[config.mk]
export PLATFORM = asap7
export DESIGN_NAME = factor_sequencer
export DESIGN_NICKNAME = d
export VERILOG_FILES = /design/src/rtl/factor_sequencer.sv
export SDC_FILE = /design/constraint.sdc
export NUM_CORES = 1
export LEC_CHECK = 0
export BUFFER_PORTS_ARGS = -buffer_cell BUFx2_ASAP7_75t_R
export CAP_MARGIN = 20
export CORE_MARGIN = 1.2
export CORE_UTILIZATION = 45
export CORNER = WC
export DETAILED_ROUTE_END_ITERATION = 12
export HOLD_SLACK_MARGIN = 6.0
export PLACE_DENSITY = 0.71
export SLEW_MARGIN = 25
export SYNTH_ARGS = -nofsm -noshare
export SYNTH_HDL_FRONTEND = slang
export SYNTH_SLANG_ARGS = --single-unit
[constraint.sdc]
# times in ps, capacitances in fF
create_clock -name clk -period 1815 [get_ports clk]
set_input_delay 272.25 -clock clk [delete_from_list [all_inputs] [get_ports clk]]
set_output_delay 272.25 -clock clk [all_outputs]
set_load 5 [all_outputs]
[src/rtl/factor_sequencer.sv]
// Iterative prime factorisation of a 7-bit number: one value in over valid/ready,
// its prime factors out in ascending order over valid/ready, last beat flagged.

// Combinational divisibility flags: factors[k] is set when number is divisible by k+2.
module factorizer (
   input  logic [6:0] number,
   output logic [5:0] factors
);

   always_comb begin
      factors = '0;
      for (int k = 0; k < 6; k++) begin
         factors[k] = ((number % 7'(k + 2)) == 7'd0);
      end
   end

endmodule

module factor_sequencer (
   input  logic       clk,
   input  logic       rst_n,
   input  logic       in_valid,
   output logic       in_ready,
   input  logic [6:0] in_number,
   output logic       out_valid,
   input  logic       out_ready,
   output logic [6:0] out_factor,
   output logic [2:0] out_index,
   output logic       out_last,
   output logic       busy
);

   typedef enum logic [1:0] {
      IDLE,
      CHECK,
      EMIT
   } state_t;

   state_t state;
   state_t next_state;

   logic [6:0] val;
   logic [5:0] factors;
   logic [6:0] div_p;
   logic [6:0] div_q;
   logic       accept;
   logic       beat_done;
   logic       unused_composite;

   factorizer u_factorizer (
      .number  (val),
      .factors (factors)
   );

   // Divisibility by 4 and 6 is already covered by the flags for 2 and 3.
   assign unused_composite = factors[2] ^ factors[4];

   assign accept    = in_valid && (state == IDLE);
   assign beat_done = (state == EMIT) && out_ready;

   // Smallest prime divisor of val and the exact quotient; 0 and 1 pass through.
   // After 2..7 are ruled out, the only composite left below 128 is 121.
   always_comb begin
      div_p = val;
      div_q = 7'd1;
      if (val > 7'd1) begin
         if (factors[0]) begin
            div_p = 7'd2;
            div_q = val >> 1;
         end else if (factors[1]) begin
            div_p = 7'd3;
            div_q = val / 7'd3;
         end else if (factors[3]) begin
            div_p = 7'd5;
            div_q = val / 7'd5;
         end else if (factors[5]) begin
            div_p = 7'd7;
            div_q = val / 7'd7;
         end else if ((val % 7'd11) == 7'd0) begin
            div_p = 7'd11;
            div_q = val / 7'd11;
         end else begin
            div_p = val;
            div_q = 7'd1;
         end
      end
   end

   // State register; reset abandons any stream in flight.
   always_ff @(posedge clk or negedge rst_n) begin
      if (!rst_n) begin
         state <= IDLE;
      end else begin
         state <= next_state;
      end
   end

   // Next-state logic: one CHECK cycle per factor, then hold in EMIT until taken.
   always_comb begin
      next_state = state;
      case (state)
         IDLE:    if (accept) next_state = CHECK;
         CHECK:   next_state = EMIT;
         EMIT:    if (beat_done) next_state = out_last ? IDLE : CHECK;
         default: next_state = IDLE;
      endcase
   end

   // Working value and beat registers; all hold while EMIT is back-pressured.
   always_ff @(posedge clk or negedge rst_n) begin
      if (!rst_n) begin
         val        <= 7'd0;
         out_factor <= 7'd0;
         out_index  <= 3'd0;
         out_last   <= 1'b0;
      end else begin
         case (state)
            IDLE: begin
               if (accept) begin
                  val       <= in_number;
                  out_index <= 3'd0;
                  out_last  <= 1'b0;
               end
            end
            CHECK: begin
               out_factor <= div_p;
               val        <= div_q;
               out_last   <= (div_q == 7'd1);
            end
            EMIT: begin
               if (beat_done && !out_last) begin
                  out_index <= out_index + 3'd1;
               end
            end
            default: begin
               val <= val;
            end
         endcase
      end
   end

   // Handshake outputs decode straight from state, so no input-to-output paths exist.
   always_comb begin
      in_ready  = (state == IDLE);
      out_valid = (state == EMIT);
      busy      = (state != IDLE);
   end

endmodule

==> results of run 1 <==
-- per-stage QoR --
stage	hold WS (ps)	instances	setup WS [ps]	cell area [µm²]	util
after global placement	82.19	469	1035	45.18	0.4892
final	83.39	475	1013	45.99	0.4979
after detailed placement	84.65	469	1021	45.18	0.4892
after global routing	86.18	475	992.9	45.99	0.4979
after CTS	83.33	473	1020	45.58	0.4934
after floorplan	79.04	405	1174	44.19	-
-- worst max-delay path by stage --
stage,slack (ps),from,end
floorplan,1174,val[3],out_last
global placement,1035,val[3],val[2]
detailed placement,1021,val[3],val[2]
CTS,1020,val[3],val[2]
global route,993,val[3],val[2]
finish,1013,val[3],val[2]
-- per-layer routing --
metal / vias up / routed length [µm]
M6: 0 / 0
M7: - / 0
M3: 284 / 500
M4: 24 / 125
M5: 0 / 18
M1: 1410 / -
M2: 1988 / 375
-- placed cells by master (no fill, tap or decap), types with 3 or more instances in the layout --
| cell type | instances |
|---|---|
| AND3x1 | 22 |
| AO22x1 | 7 |
| AND4x1 | 7 |
| NAND2x1 | 26 |
| OR2x2 | 12 |
| OR4x1 | 8 |
| AND2x2 | 22 |
| AOI21x1 | 4 |
| OR3x1 | 26 |
| OAI22x1 | 3 |
| TIEHIx1 | 20 |
| INVx1 | 30 |
| DFFASRHQNx1 | 20 |
| NOR2x1 | 23 |
| AO221x1 | 12 |
| OA21x2 | 20 |
| OAI21x1 | 14 |
| BUFx2 | 33 |
| OA211x2 | 12 |
| OA31x2 | 5 |
| AO21x1 | 41 |
| OA22x2 | 4 |
| AO32x1 | 7 |
-- registers in the layout, summed over array words and instances, names as in the netlist --
register and flops:
val 7, out_factor 7, state 2, out_last 1
out_index 3
-- cells by family (layout without fill, tap and decap cells) --
logic type | count (synthesis) | after routing | synth area share
fa+ha+maj | 2 | 2 | 0.006052
other cells | 1 | 20 | 0.001009
simple gates | 151 | 151 | 0.3141
buf+inv | 69 | 69 | 0.1096
compound gates | 138 | 138 | 0.3756
flops | 20 | 20 | 0.1748
xor+xnor | 5 | 5 | 0.01883
-- synth_stat cells, types with 4 or more instances --
cell type	number	share of area
OA31x2	5	0.025
OA211x2	12	0.032
OA22x2	4	0.013
NAND2x1	26	0.052
AND3x1	22	0.044
OA21x2	20	0.047
AND2x2	22	0.044
NOR2x1	23	0.046
DFFASRHQNx1	20	0.17
BUFx3	7	0.014
OAI21x1	14	0.038
OR3x1	26	0.052
AO22x1	7	0.021
BUFx6f	4	0.013
AO32x1	7	0.019
AND4x1	7	0.016
INVx1	30	0.030
AO221x1	12	0.040
AO21x1	41	0.083
OR4x1	8	0.019
BUFx2	24	0.040
OR2x2	12	0.024
AOI21x1	4	0.011
-- final cells by class --
| class | count | area share |
|---|---|---|
| multi-input combinational | 296 | 0.6737 |
| sequential | 20 | 0.1649 |
| tap | 70 | 0.04439 |
| timing repair buffer | 33 | 0.05834 |
| clock buffer | 4 | 0.008561 |
| tie | 20 | 0.01902 |
| inverter | 32 | 0.03107 |
==> impl_metrics.prom, run 1 <==
# TYPE chip_impl_metric gauge
chip_impl_info{name="status",value="complete, no violations"} 1
chip_impl_metric{name="drc",unit=""} 0
chip_impl_info{name="synthFlopType",value="DFFASRHQNx1"} 1
chip_impl_metric{name="async_set_reset_flop_share_out_of_synthesis",unit=""} 1.000
chip_impl_metric{name="grt_pass1_wl",unit="µm"} 1617
chip_impl_metric{name="areaGrowthSynthToFinish",unit="%"} 6.052
chip_impl_metric{name="layout-drive-gt1-share",unit=""} 0.3160
chip_impl_metric{name="slew_headroom",unit=""} 0.2656
chip_impl_info{name="worst_r2r_endpoint",value="val[2]"} 1
chip_impl_info{name="worst-setup-path-type",value="reg -> reg"} 1
chip_impl_info{name="tritoncts_clock_tree",value="done"} 1
chip_impl_metric{name="ctsHtreeMaxLevel",unit=""} 1
chip_impl_metric{name="max-clock-path-buffers",unit=""} 2
chip_impl_metric{name="post_cts_resize_count",unit=""} 0
chip_impl_info{name="clock_tree.root_cell",value="BUFx2"} 1
chip_impl_metric{name="remaining_antenna_violation_count_after_routing",unit=""} 0
chip_impl_metric{name="global_route.usage.m2",unit=""} 0.2011
chip_impl_metric{name="setup_tns",unit="ps"} 0
chip_impl_metric{name="clock_latency",unit="ps"} 72
chip_impl_info{name="rsz_0062_raised_after_global_routing",value="no"} 1
chip_impl_metric{name="chipWidth",unit="µm"} 12.22
chip_impl_metric{name="place.detailed.hpwl",unit="µm"} 717.6
chip_impl_metric{name="die_y",unit="µm"} 12.22
chip_impl_metric{name="clkTransAtPathRegs",unit="ps"} 61
chip_impl_metric{name="fmax",unit="MHz"} 1247
chip_impl_metric{name="postSynthAreaPerCell",unit="µm²"} 0.1123
chip_impl_metric{name="num-nets-final",unit=""} 417
chip_impl_metric{name="critPathMaxFanout",unit=""} 27
chip_impl_metric{name="globalRoutem3Util",unit=""} 0.1600
chip_impl_metric{name="worst_slew_pin_slew",unit="ps"} 235.0
chip_impl_info{name="crit_path_top_delay_cell",value="DFFASRHQNx1"} 1
chip_impl_metric{name="drv_cap",unit=""} 0
chip_impl_info{name="cpLargestDelayFamily",value="compound AO/OA/AOI/OAI gates"} 1
chip_impl_metric{name="worstPathRequired",unit="ps"} 1861
chip_impl_metric{name="grt.m4_usage",unit=""} 0.01996
chip_impl_metric{name="post_drt_via_cell_ratio",unit=""} 7.802
chip_impl_metric{name="yosys.cell_types.count",unit=""} 44
chip_impl_metric{name="post_cts.repair.setup_buffers",unit=""} 0
chip_impl_metric{name="gp_congestion",unit=""} 0.6060
chip_impl_metric{name="synthesis.area",unit="µm²"} 43.36
chip_impl_info{name="hp-class",value="reg -> reg"} 1
chip_impl_metric{name="core_area",unit="µm²"} 92.36
chip_impl_metric{name="synth.ff_latch_count",unit=""} 20
chip_impl_metric{name="fp-row-count",unit=""} 35
chip_impl_metric{name="seq_area_frac_synth",unit=""} 0.1748
chip_impl_metric{name="critPathMaxStageDelay",unit="ps"} 177
chip_impl_metric{name="initialDrtViolationCount",unit=""} 182
chip_impl_info{name="timing.critical_path.to_type",value="flop"} 1
chip_impl_metric{name="port_buffer_count",unit=""} 24
chip_impl_metric{name="report.final.slew_viol_count",unit=""} 0
chip_impl_metric{name="timing.final.setup_violations",unit=""} 0
chip_impl_metric{name="hold_buffers",unit=""} 0
chip_impl_metric{name="cp_bufs_invs",unit=""} 1
chip_impl_metric{name="numCtsBuffers",unit=""} 3
chip_impl_metric{name="multi_input_comb_area",unit="µm²"} 30.98
chip_impl_info{name="setup.worst_path.start_class",value="flop"} 1
chip_impl_info{name="critPathMostFrequentCell",value="AO221x1"} 1
chip_impl_metric{name="yosysWarnings",unit=""} 1
chip_impl_metric{name="initial_utilization",unit=""} 0.4695
chip_impl_metric{name="r2r_setup_slack",unit="ps"} 1013
chip_impl_metric{name="grt_max_degree",unit=""} 40
chip_impl_metric{name="syn_inst",unit=""} 386
chip_impl_metric{name="arrival_time_of_data_at_the_critical_path_endpoint",unit="ps"} 848
chip_impl_metric{name="dr.pass1.iters",unit=""} 3
chip_impl_info{name="timing.critical_path.cells",value="BUFx2 -> NOR2x2 -> AND3x1 -> OR3x1 -> AO221x1 -> OA22x2 -> OR2x2 -> OA211x2 -> OA21x2 -> AO221x1 -> OAI21x1"} 1
chip_impl_metric{name="grt_pass1_vias",unit=""} 3268
chip_impl_metric{name="layout.filler_cells",unit=""} 498
chip_impl_metric{name="via_count",unit=""} 3706
chip_impl_metric{name="grt_overflow_total",unit=""} 0
chip_impl_metric{name="die_footprint",unit="µm²"} 149.2
chip_impl_metric{name="groute.usage.overall",unit=""} 0.08098
chip_impl_info{name="critical_path.reg2reg.startpoint",value="val[3]"} 1
chip_impl_info{name="hp-start",value="out_factor[5]"} 1
chip_impl_metric{name="wirelength",unit="µm"} 1020
chip_impl_info{name="global_route.peak_usage_layer",value="M2"} 1
chip_impl_metric{name="ff2ff_path_depth",unit=""} 11
chip_impl_metric{name="cts.sink_count",unit=""} 20
chip_impl_metric{name="number_of_stages_on_the_worst_hold_path",unit=""} 1
chip_impl_metric{name="layout_worst_path_cycle_share",unit=""} 0.4420
chip_impl_metric{name="antenna_cells_inserted",unit=""} 0
chip_impl_metric{name="number_of_logic_stages_on_the_critical_path_including_buffering",unit=""} 11
chip_impl_metric{name="period_minus_slack",unit="ps"} 802.2
chip_impl_metric{name="seq_area",unit="µm²"} 7.582
chip_impl_metric{name="hold_viol_final",unit=""} 0
chip_impl_info{name="holdPathEnd",value="out_factor[5]"} 1
chip_impl_metric{name="fin_worst_skew",unit="ps"} 8.197
chip_impl_metric{name="wire_per_inst",unit="µm"} 2.147
chip_impl_metric{name="boundaryPins",unit=""} 25
Power of run 1 is left out: the tool's default activity adds up to more than one toggle a clock period on the data nets, which glitch-free logic cannot reach.
==> run 2: changes to the inputs <==
--- a/config.mk
+++ b/config.mk
@@ -5,6 +5,7 @@
 export SDC_FILE = /design/constraint.sdc
 export NUM_CORES = 1
 export LEC_CHECK = 0
+export ABC_AREA = 1
 export BUFFER_PORTS_ARGS = -buffer_cell BUFx2_ASAP7_75t_R
 export CAP_MARGIN = 20
 export CORE_MARGIN = 1.2
==> constraint.sdc (replaced) <==
# times in ps, capacitances in fF
create_clock -name clk -period 780 [get_ports clk]
set_input_delay 117 -clock clk [delete_from_list [all_inputs] [get_ports clk]]
set_output_delay 117 -clock clk [all_outputs]
set_load 5 [all_outputs]
==> run 2 against run 1 <==
Compared with the run above: area after synthesis is 10% lower; synthesized cell count decreased by 10%; critical path type unchanged; final area is 3.9% lower; worst setup slack got worse by 990 ps; clock skew down 1.3 ps.
==> impl_metrics.prom, run 2 <==
# TYPE chip_impl_metric gauge
chip_impl_info{name="status",value="complete, no violations"} 1
chip_impl_info{name="synth_comb_area_leader",value="compound AO/OA/AOI/OAI gates"} 1
chip_impl_info{name="layout.cells.most_common_list",value="INVx1 (53), NOR2x1 (49), BUFx2 (48)"} 1
chip_impl_info{name="hp-class",value="in -> async"} 1
chip_impl_metric{name="synthesis.area",unit="µm²"} 38.86
chip_impl_metric{name="yosys.cell_types.count",unit=""} 33
chip_impl_info{name="rsz_0062_raised_after_global_routing",value="yes"} 1
chip_impl_metric{name="num-nets-final",unit=""} 415
chip_impl_info{name="synthFlopType",value="DFFASRHQNx1"} 1
chip_impl_info{name="yosysMostFrequentCell",value="INVx1"} 1
chip_impl_metric{name="port_buffer_count",unit=""} 24
chip_impl_info{name="most_common_library_cell_in_the_layout_ignoring_fill_and_taps",value="INVx1"} 1
chip_impl_info{name="ys_top_cells_by_area",value="DFFASRHQNx1 (20%), OAI21x1 (13%), NOR2x1 (11%), NAND2x1 (7.9%), AOI21x1 (6.6%)"} 1
chip_impl_metric{name="timing.final.setup_violations",unit=""} 0
chip_impl_metric{name="worst_slew_pin_slew",unit="ps"} 184.8
chip_impl_metric{name="async_set_reset_flop_share_out_of_synthesis",unit=""} 1.000
chip_impl_metric{name="postSynthAreaPerCell",unit="µm²"} 0.1123
chip_impl_metric{name="period_minus_slack",unit="ps"} 756.0
chip_impl_metric{name="remaining_antenna_violation_count_after_routing",unit=""} 0
chip_impl_metric{name="max-clock-path-buffers",unit=""} 2
chip_impl_metric{name="cts.sink_count",unit=""} 20
chip_impl_metric{name="hold_viol_final",unit=""} 0
chip_impl_metric{name="stdcell_count",unit=""} 469
chip_impl_info{name="clock_tree.root_cell",value="BUFx2"} 1
chip_impl_metric{name="antenna_cells_inserted",unit=""} 0
chip_impl_metric{name="final.setup.worst_slack",unit="ps"} 24.03
chip_impl_metric{name="seq_area_frac_synth",unit=""} 0.1951
chip_impl_info{name="timing.critical_path.to_type",value="flop"} 1
chip_impl_metric{name="area_share_of_the_largest_cell_type_after_synthesis",unit=""} 0.1951
chip_impl_metric{name="placed_cells_incl_taps",unit=""} 452
chip_impl_metric{name="critPathMaxFanout",unit=""} 7
chip_impl_metric{name="hold_buffers",unit=""} 0
chip_impl_metric{name="arrival_time_of_data_at_the_critical_path_endpoint",unit="ps"} 799
chip_impl_metric{name="areaGrowthSynthToFinish",unit="%"} 13.77
chip_impl_metric{name="die_footprint",unit="µm²"} 136.7
chip_impl_metric{name="fp-row-count",unit=""} 33
chip_impl_metric{name="layout_worst_path_cycle_share",unit=""} 0.9692
chip_impl_metric{name="syn_inst",unit=""} 346
chip_impl_metric{name="grt_max_degree",unit=""} 21
chip_impl_metric{name="die_y",unit="µm"} 11.69
chip_impl_info{name="tritoncts_clock_tree",value="done"} 1
chip_impl_metric{name="dr.pass1.iters",unit=""} 3
chip_impl_info{name="post-synth-top-area-cell",value="DFFASRHQNx1"} 1
chip_impl_metric{name="worstPathRequired",unit="ps"} 823
chip_impl_info{name="biggestRegsByFlops",value="out_factor: 7 flops, val: 7 flops, out_index: 3 flops"} 1
chip_impl_info{name="yosys-top-cells-count",value="INVx1 (53), NOR2x1 (49), OAI21x1 (43)"} 1
chip_impl_metric{name="gp_congestion",unit=""} 0.5990
chip_impl_metric{name="boundaryPins",unit=""} 25
chip_impl_metric{name="fin_worst_skew",unit="ps"} 6.904
chip_impl_metric{name="drc",unit=""} 0
chip_impl_info{name="setup.worst_path.start_class",value="flop"} 1
chip_impl_metric{name="yosysWarnings",unit=""} 1
chip_impl_metric{name="groute.usage.overall",unit=""} 0.06819
chip_impl_metric{name="post_drt_via_cell_ratio",unit=""} 6.183
chip_impl_metric{name="core_area",unit="µm²"} 82.27
chip_impl_metric{name="layout-drive-gt1-share",unit=""} 0.2754
chip_impl_metric{name="ctsHtreeMaxLevel",unit=""} 1
chip_impl_metric{name="wire_per_inst",unit="µm"} 1.563
chip_impl_metric{name="clkTransAtPathRegs",unit="ps"} 55
chip_impl_metric{name="via_count",unit=""} 2900
chip_impl_metric{name="grt_pass1_vias",unit=""} 2729
chip_impl_metric{name="synth-simple-area-share",unit=""} 0.3197
chip_impl_metric{name="chipWidth",unit="µm"} 11.69
chip_impl_metric{name="synthXorXnorAreaFrac",unit=""} 0.03302
chip_impl_metric{name="report.final.slew_viol_count",unit=""} 0
chip_impl_metric{name="hold_ws",unit="ps"} 53.19
chip_impl_metric{name="yosys.area_share.adder",unit=""} 0
chip_impl_metric{name="dp_worst_setup_slack",unit="ps"} 13.80
chip_impl_metric{name="grt_overflow_total",unit=""} 0
chip_impl_metric{name="wirelength",unit="µm"} 733
chip_impl_metric{name="drv_cap",unit=""} 0
chip_impl_metric{name="setup_tns",unit="ps"} 0
chip_impl_metric{name="slew_headroom",unit=""} 0.4225
chip_impl_metric{name="numCtsBuffers",unit=""} 3
chip_impl_metric{name="clock_latency",unit="ps"} 69
chip_impl_info{name="worst-setup-path-type",value="reg -> reg"} 1
chip_impl_metric{name="synth.ff_latch_count",unit=""} 20
chip_impl_metric{name="synth_compound_area_frac",unit=""} 0.3362
chip_impl_metric{name="fmax",unit="MHz"} 1323
chip_impl_metric{name="initialDrtViolationCount",unit=""} 54
chip_impl_metric{name="initial_utilization",unit=""} 0.4723
chip_impl_metric{name="place.detailed.hpwl",unit="µm"} 627.1
chip_impl_metric{name="grt_pass1_wl",unit="µm"} 1244
run 2: cell types whose count changed in the layout (fill, tap and decap cells not counted), sizes merged, moves of 18 or more:
cell   before  now
INV        32   59
AOI21       4   22
AND3       23    1
OR3        26    1
OAI21      14   43
BUF        37   55
AO21       42   19
NOR2       24   53
run 2: area by class of cell:
class,instances,area [µm²]
clock buffer,3,0.2187
clock inverter,1,0.07290
fill,442,38.07
inverter,58,2.639
multi-input combinational,249,26.77
sequential,20,7.582
tap,66,1.925
tie,20,0.8748
timing repair buffer,52,4.126
run 2: metrics by stage:
stage,cell area [µm²],utilization
after global placement,42.70,0.5191
after floorplan,39.69,-
after global routing,44.21,0.5373
after CTS,43.00,0.5226
after detailed placement,42.70,0.5191
final,44.21,0.5373
run 2: worst max-delay path, cell delays in order, from the launching register on:
cell	delay [ps]
DFFASRHQNx1	130
NOR2x1	58
INVx1	23
OA21x2	37
XOR2x2	57
NAND2x1	21
NAND2x1	42
AND2x2	43
NOR2x1	28
OAI21x1	44
INVx1	24
OAI21x1	22
AOI21x1	37
BUFx3	44
AOI21x1	28
NAND2x1	23
NOR3x1	27
NAND3x1	21
OAI21x1	20
run 2: what timing repair did:
item,CTS,global route
endpoints found under the hold margin,0,0
gates resized for setup,0,3
setup buffers,0,13
setup endpoints to repair,0,4
run 2: worst paths after layout:
check / startpoint / endpoint / slack, ps / depth (start not counted)
max reg2reg: val[5] / out_last / 24 / 18
min: rst_n / out_index[0] / 53 / 1
max: val[5] / out_last / 24 / 18
max in group asynchronous: rst_n / out_factor[5] / 685 / 1
min in group clk: in_number[1] / val[1] / 72 / 3
min reg2reg: out_index[0] / out_index[0] / 93 / 1
run 2: routing by layer:
| layer | global-route usage | vias to the layer above | wire length, µm |
|---|---|---|---|
| M7 | 0 | - | 0 |
| M1 | - | 1209 | - |
| M2 | 0.1587 | 1547 | 274 |
| M6 | 0 | 0 | 0 |
| M4 | 0.01434 | 13 | 77 |
| M5 | 0.01056 | 0 | 10 |
| M3 | 0.1444 | 131 | 370 |
run 2: cells by family after synthesis:
| logic type | after synthesis |
|---|---|
| AOI/OAI and AO/OA | 112 |
| xor gates and xnor gates | 8 |
| buffers and inverters | 76 |
| DFF | 20 |
| other | 1 |
| and+or+nand+nor | 129 |
Power of run 2 is left out for the same reason.
==> run 3: changes to the inputs <==
--- a/config.mk
+++ b/config.mk
@@ -5,15 +5,14 @@
 export SDC_FILE = /design/constraint.sdc
 export NUM_CORES = 1
 export LEC_CHECK = 0
-export ABC_AREA = 1
 export BUFFER_PORTS_ARGS = -buffer_cell BUFx2_ASAP7_75t_R
 export CAP_MARGIN = 20
 export CORE_MARGIN = 1.2
-export CORE_UTILIZATION = 45
+export CORE_UTILIZATION = 60
 export CORNER = WC
 export DETAILED_ROUTE_END_ITERATION = 12
 export HOLD_SLACK_MARGIN = 6.0
-export PLACE_DENSITY = 0.71
+export PLACE_DENSITY = 0.87
 export SLEW_MARGIN = 25
 export SYNTH_ARGS = -nofsm -noshare
 export SYNTH_HDL_FRONTEND = slang
==> constraint.sdc (replaced) <==
# times in ps, capacitances in fF
create_clock -name clk -period 710 [get_ports clk]
set_input_delay 106.5 -clock clk [delete_from_list [all_inputs] [get_ports clk]]
set_output_delay 106.5 -clock clk [all_outputs]
set_load 5 [all_outputs]
==> run 3 against run 2 <==
Compared with the run above: routed wire length grew 41%; global-route usage grew 3.5 points; hold slack worse by 9.3 ps; critical endpoint unchanged; final cell count is 1.1% higher; critical path type unchanged; non-clock buffer count fell by 10; utilization up 15 points; die area down 13%.
==> impl_metrics.prom, run 3 (synthesis gave the netlist of run 1 again) <==
# TYPE chip_impl_metric gauge
chip_impl_metric{name="layout-drive-gt1-share",unit=""} 0.3309
chip_impl_metric{name="gp_congestion",unit=""} 0.6023
chip_impl_metric{name="wire_per_inst",unit="µm"} 2.181
chip_impl_metric{name="areaGrowthSynthToFinish",unit="%"} 7.397
chip_impl_metric{name="wl_m3",unit="µm"} 522
chip_impl_info{name="worst-setup-path-type",value="reg -> reg"} 1
chip_impl_metric{name="arrival_time_of_data_at_the_critical_path_endpoint",unit="ps"} 718
chip_impl_metric{name="slew_headroom",unit=""} 0.4830
chip_impl_metric{name="max-clock-path-buffers",unit=""} 2
chip_impl_metric{name="clkTransAtPathRegs",unit="ps"} 57
chip_impl_metric{name="period_minus_slack",unit="ps"} 672.7
chip_impl_metric{name="layout_worst_path_cycle_share",unit=""} 0.9474
chip_impl_metric{name="grt_max_degree",unit=""} 43
chip_impl_info{name="crit_path_top_delay_cell",value="DFFASRHQNx1"} 1
chip_impl_info{name="timing.critical_path.cells",value="BUFx6f -> INVx2 -> BUFx3 -> AND3x1 -> OR3x1 -> OA211x2 -> OAI21x1 -> AO21x1 -> AND5x1 -> OA31x2 -> AND2x2 -> AO32x1"} 1
chip_impl_info{name="setup.worst_path.start_class",value="flop"} 1
chip_impl_metric{name="timing.final.setup_violations",unit=""} 0
chip_impl_metric{name="place.detailed.hpwl",unit="µm"} 770.4
chip_impl_metric{name="cts.sink_count",unit=""} 20
chip_impl_metric{name="boundaryPins",unit=""} 25
chip_impl_metric{name="fin_worst_skew",unit="ps"} 6.299
chip_impl_metric{name="critPathMaxStageDelay",unit="ps"} 99
chip_impl_metric{name="post_cts_resize_count",unit=""} 0
chip_impl_metric{name="drv_cap",unit=""} 0
chip_impl_info{name="most_common_library_cell_in_the_layout_ignoring_fill_and_taps",value="AO21x1"} 1
chip_impl_metric{name="initial_utilization",unit=""} 0.6355
chip_impl_metric{name="antenna_cells_inserted",unit=""} 0
chip_impl_metric{name="setup_tns",unit="ps"} 0
chip_impl_info{name="status",value="complete, no violations"} 1
chip_impl_info{name="worst_r2r_endpoint",value="out_last"} 1
chip_impl_metric{name="grt_overflow_total",unit=""} 0
chip_impl_metric{name="wl_m4",unit="µm"} 154
chip_impl_metric{name="core_area",unit="µm²"} 68.23
chip_impl_metric{name="worstPathRequired",unit="ps"} 755
chip_impl_metric{name="grt_pass1_wl",unit="µm"} 1656
chip_impl_metric{name="via_count",unit=""} 3866
chip_impl_metric{name="grt_pass1_vias",unit=""} 3481
chip_impl_metric{name="drc",unit=""} 0
chip_impl_metric{name="ff2ff_path_depth",unit=""} 12
chip_impl_metric{name="fmax",unit="MHz"} 1487
chip_impl_metric{name="clock_latency",unit="ps"} 71
chip_impl_metric{name="worst_slew_pin_slew",unit="ps"} 165.4
chip_impl_metric{name="r2r_setup_slack",unit="ps"} 37
chip_impl_metric{name="num-nets-final",unit=""} 426
chip_impl_metric{name="fp-row-count",unit=""} 30
chip_impl_metric{name="post_drt_via_cell_ratio",unit=""} 8.156
chip_impl_info{name="rsz_0062_raised_after_global_routing",value="no"} 1
chip_impl_metric{name="hold_buffers",unit=""} 0
chip_impl_metric{name="ctsHtreeMaxLevel",unit=""} 1
chip_impl_metric{name="die_y",unit="µm"} 10.90
chip_impl_metric{name="chipWidth",unit="µm"} 10.90
chip_impl_info{name="tritoncts_clock_tree",value="done"} 1
chip_impl_info{name="hp-class",value="in -> async"} 1
chip_impl_metric{name="die_footprint",unit="µm²"} 118.8
chip_impl_info{name="biggestRegsByFlops",value="out_factor: 7 flops, val: 7 flops, out_index: 3 flops"} 1
chip_impl_info{name="timing.critical_path.to_type",value="flop"} 1
chip_impl_metric{name="wirelength",unit="µm"} 1034
chip_impl_metric{name="groute.usage.overall",unit=""} 0.1029
chip_impl_metric{name="wl_m2",unit="µm"} 323
chip_impl_info{name="clock_tree.root_cell",value="BUFx2"} 1
chip_impl_metric{name="initialDrtViolationCount",unit=""} 146
chip_impl_metric{name="report.final.slew_viol_count",unit=""} 0
chip_impl_metric{name="layout.filler_cells",unit=""} 378
chip_impl_metric{name="critPathMaxFanout",unit=""} 42
chip_impl_metric{name="port_buffer_count",unit=""} 24
chip_impl_metric{name="dr.pass1.iters",unit=""} 4
chip_impl_metric{name="hold_viol_final",unit=""} 0
chip_impl_metric{name="remaining_antenna_violation_count_after_routing",unit=""} 0
chip_impl_metric{name="numCtsBuffers",unit=""} 3
chip_impl_info{name="layout.cells.most_common_list",value="AO21x1 (41), BUFx2 (36), INVx1 (30)"} 1
chip_impl_metric{name="post_cts.repair.setup_buffers",unit=""} 0
chip_impl_info{name="critical_path.reg2reg.startpoint",value="val[3]"} 1
[run 3: cell count changes in the layout (fill, tap and decap cells not counted), moves of 8 or more]
cell and change:
OA21x2 +11, OA211x2 +12, AOI21x1 -18, NOR2x1 -26
OR3x1 +25, NAND2x1 -9, OR4x1 +8, BUFx2 -12
OAI21x1 -29, AO221x1 +12, AND3x1 +21, INVx1 -23
AO21x1 +24, OR2x2 +12
[run 3: critical path: cells and delay by family, from the launching register on]
kind	cells	cell delay, ps
flops	1	99
simple gates	4	176
compound gates	5	225
buf+inv	3	134
[run 3: layout make-up]
cell class / count / area [µm²] / share of cell area
clock inverter: 1 / 0.07290 / 0.001565
inverter: 32 / 1.429 / 0.03068
timing repair buffer: 42 / 3.660 / 0.07858
clock buffer: 3 / 0.2187 / 0.004696
tap: 60 / 1.750 / 0.03757
tie: 20 / 0.8748 / 0.01879
sequential: 20 / 7.582 / 0.1628
multi-input combinational: 296 / 30.98 / 0.6653
[run 3: worst max-delay path by stage]
stage / startpoint / to / cells after the start
2_1_floorplan: val[3] / out_last / 12
3_3_place_gp: val[4] / val[4] / 11
3_5_place_dp: val[5] / out_last / 11
4_1_cts: val[3] / out_last / 12
5_1_grt: val[3] / out_last / 12
6_report: val[3] / out_last / 12
[run 3: per-stage QoR]
step,utilization,cell area (µm²),cells,hold WS [ps],worst slack [ps]
after floorplan,-,44.19,405,78.25,69.46
after global placement,0.6782,46.28,470,82.16,62.78
after detailed placement,0.6782,46.28,470,84.34,56.64
after CTS,0.6825,46.57,474,44.22,46.41
after global routing,0.6825,46.57,474,42.90,17.02
final,0.6825,46.57,474,43.87,37.32
[run 3: routing by layer]
metal  part of all wire  GRT usage  up-vias
M7                    0          0        -
M5                0.033    0.02374        0
M3                 0.50     0.2161      372
M6                    0          0        0
M4                 0.15    0.02194       41
M2                 0.31     0.2322     2025
M1                    -          -     1428
Power of run 3 is left out for the same reason.
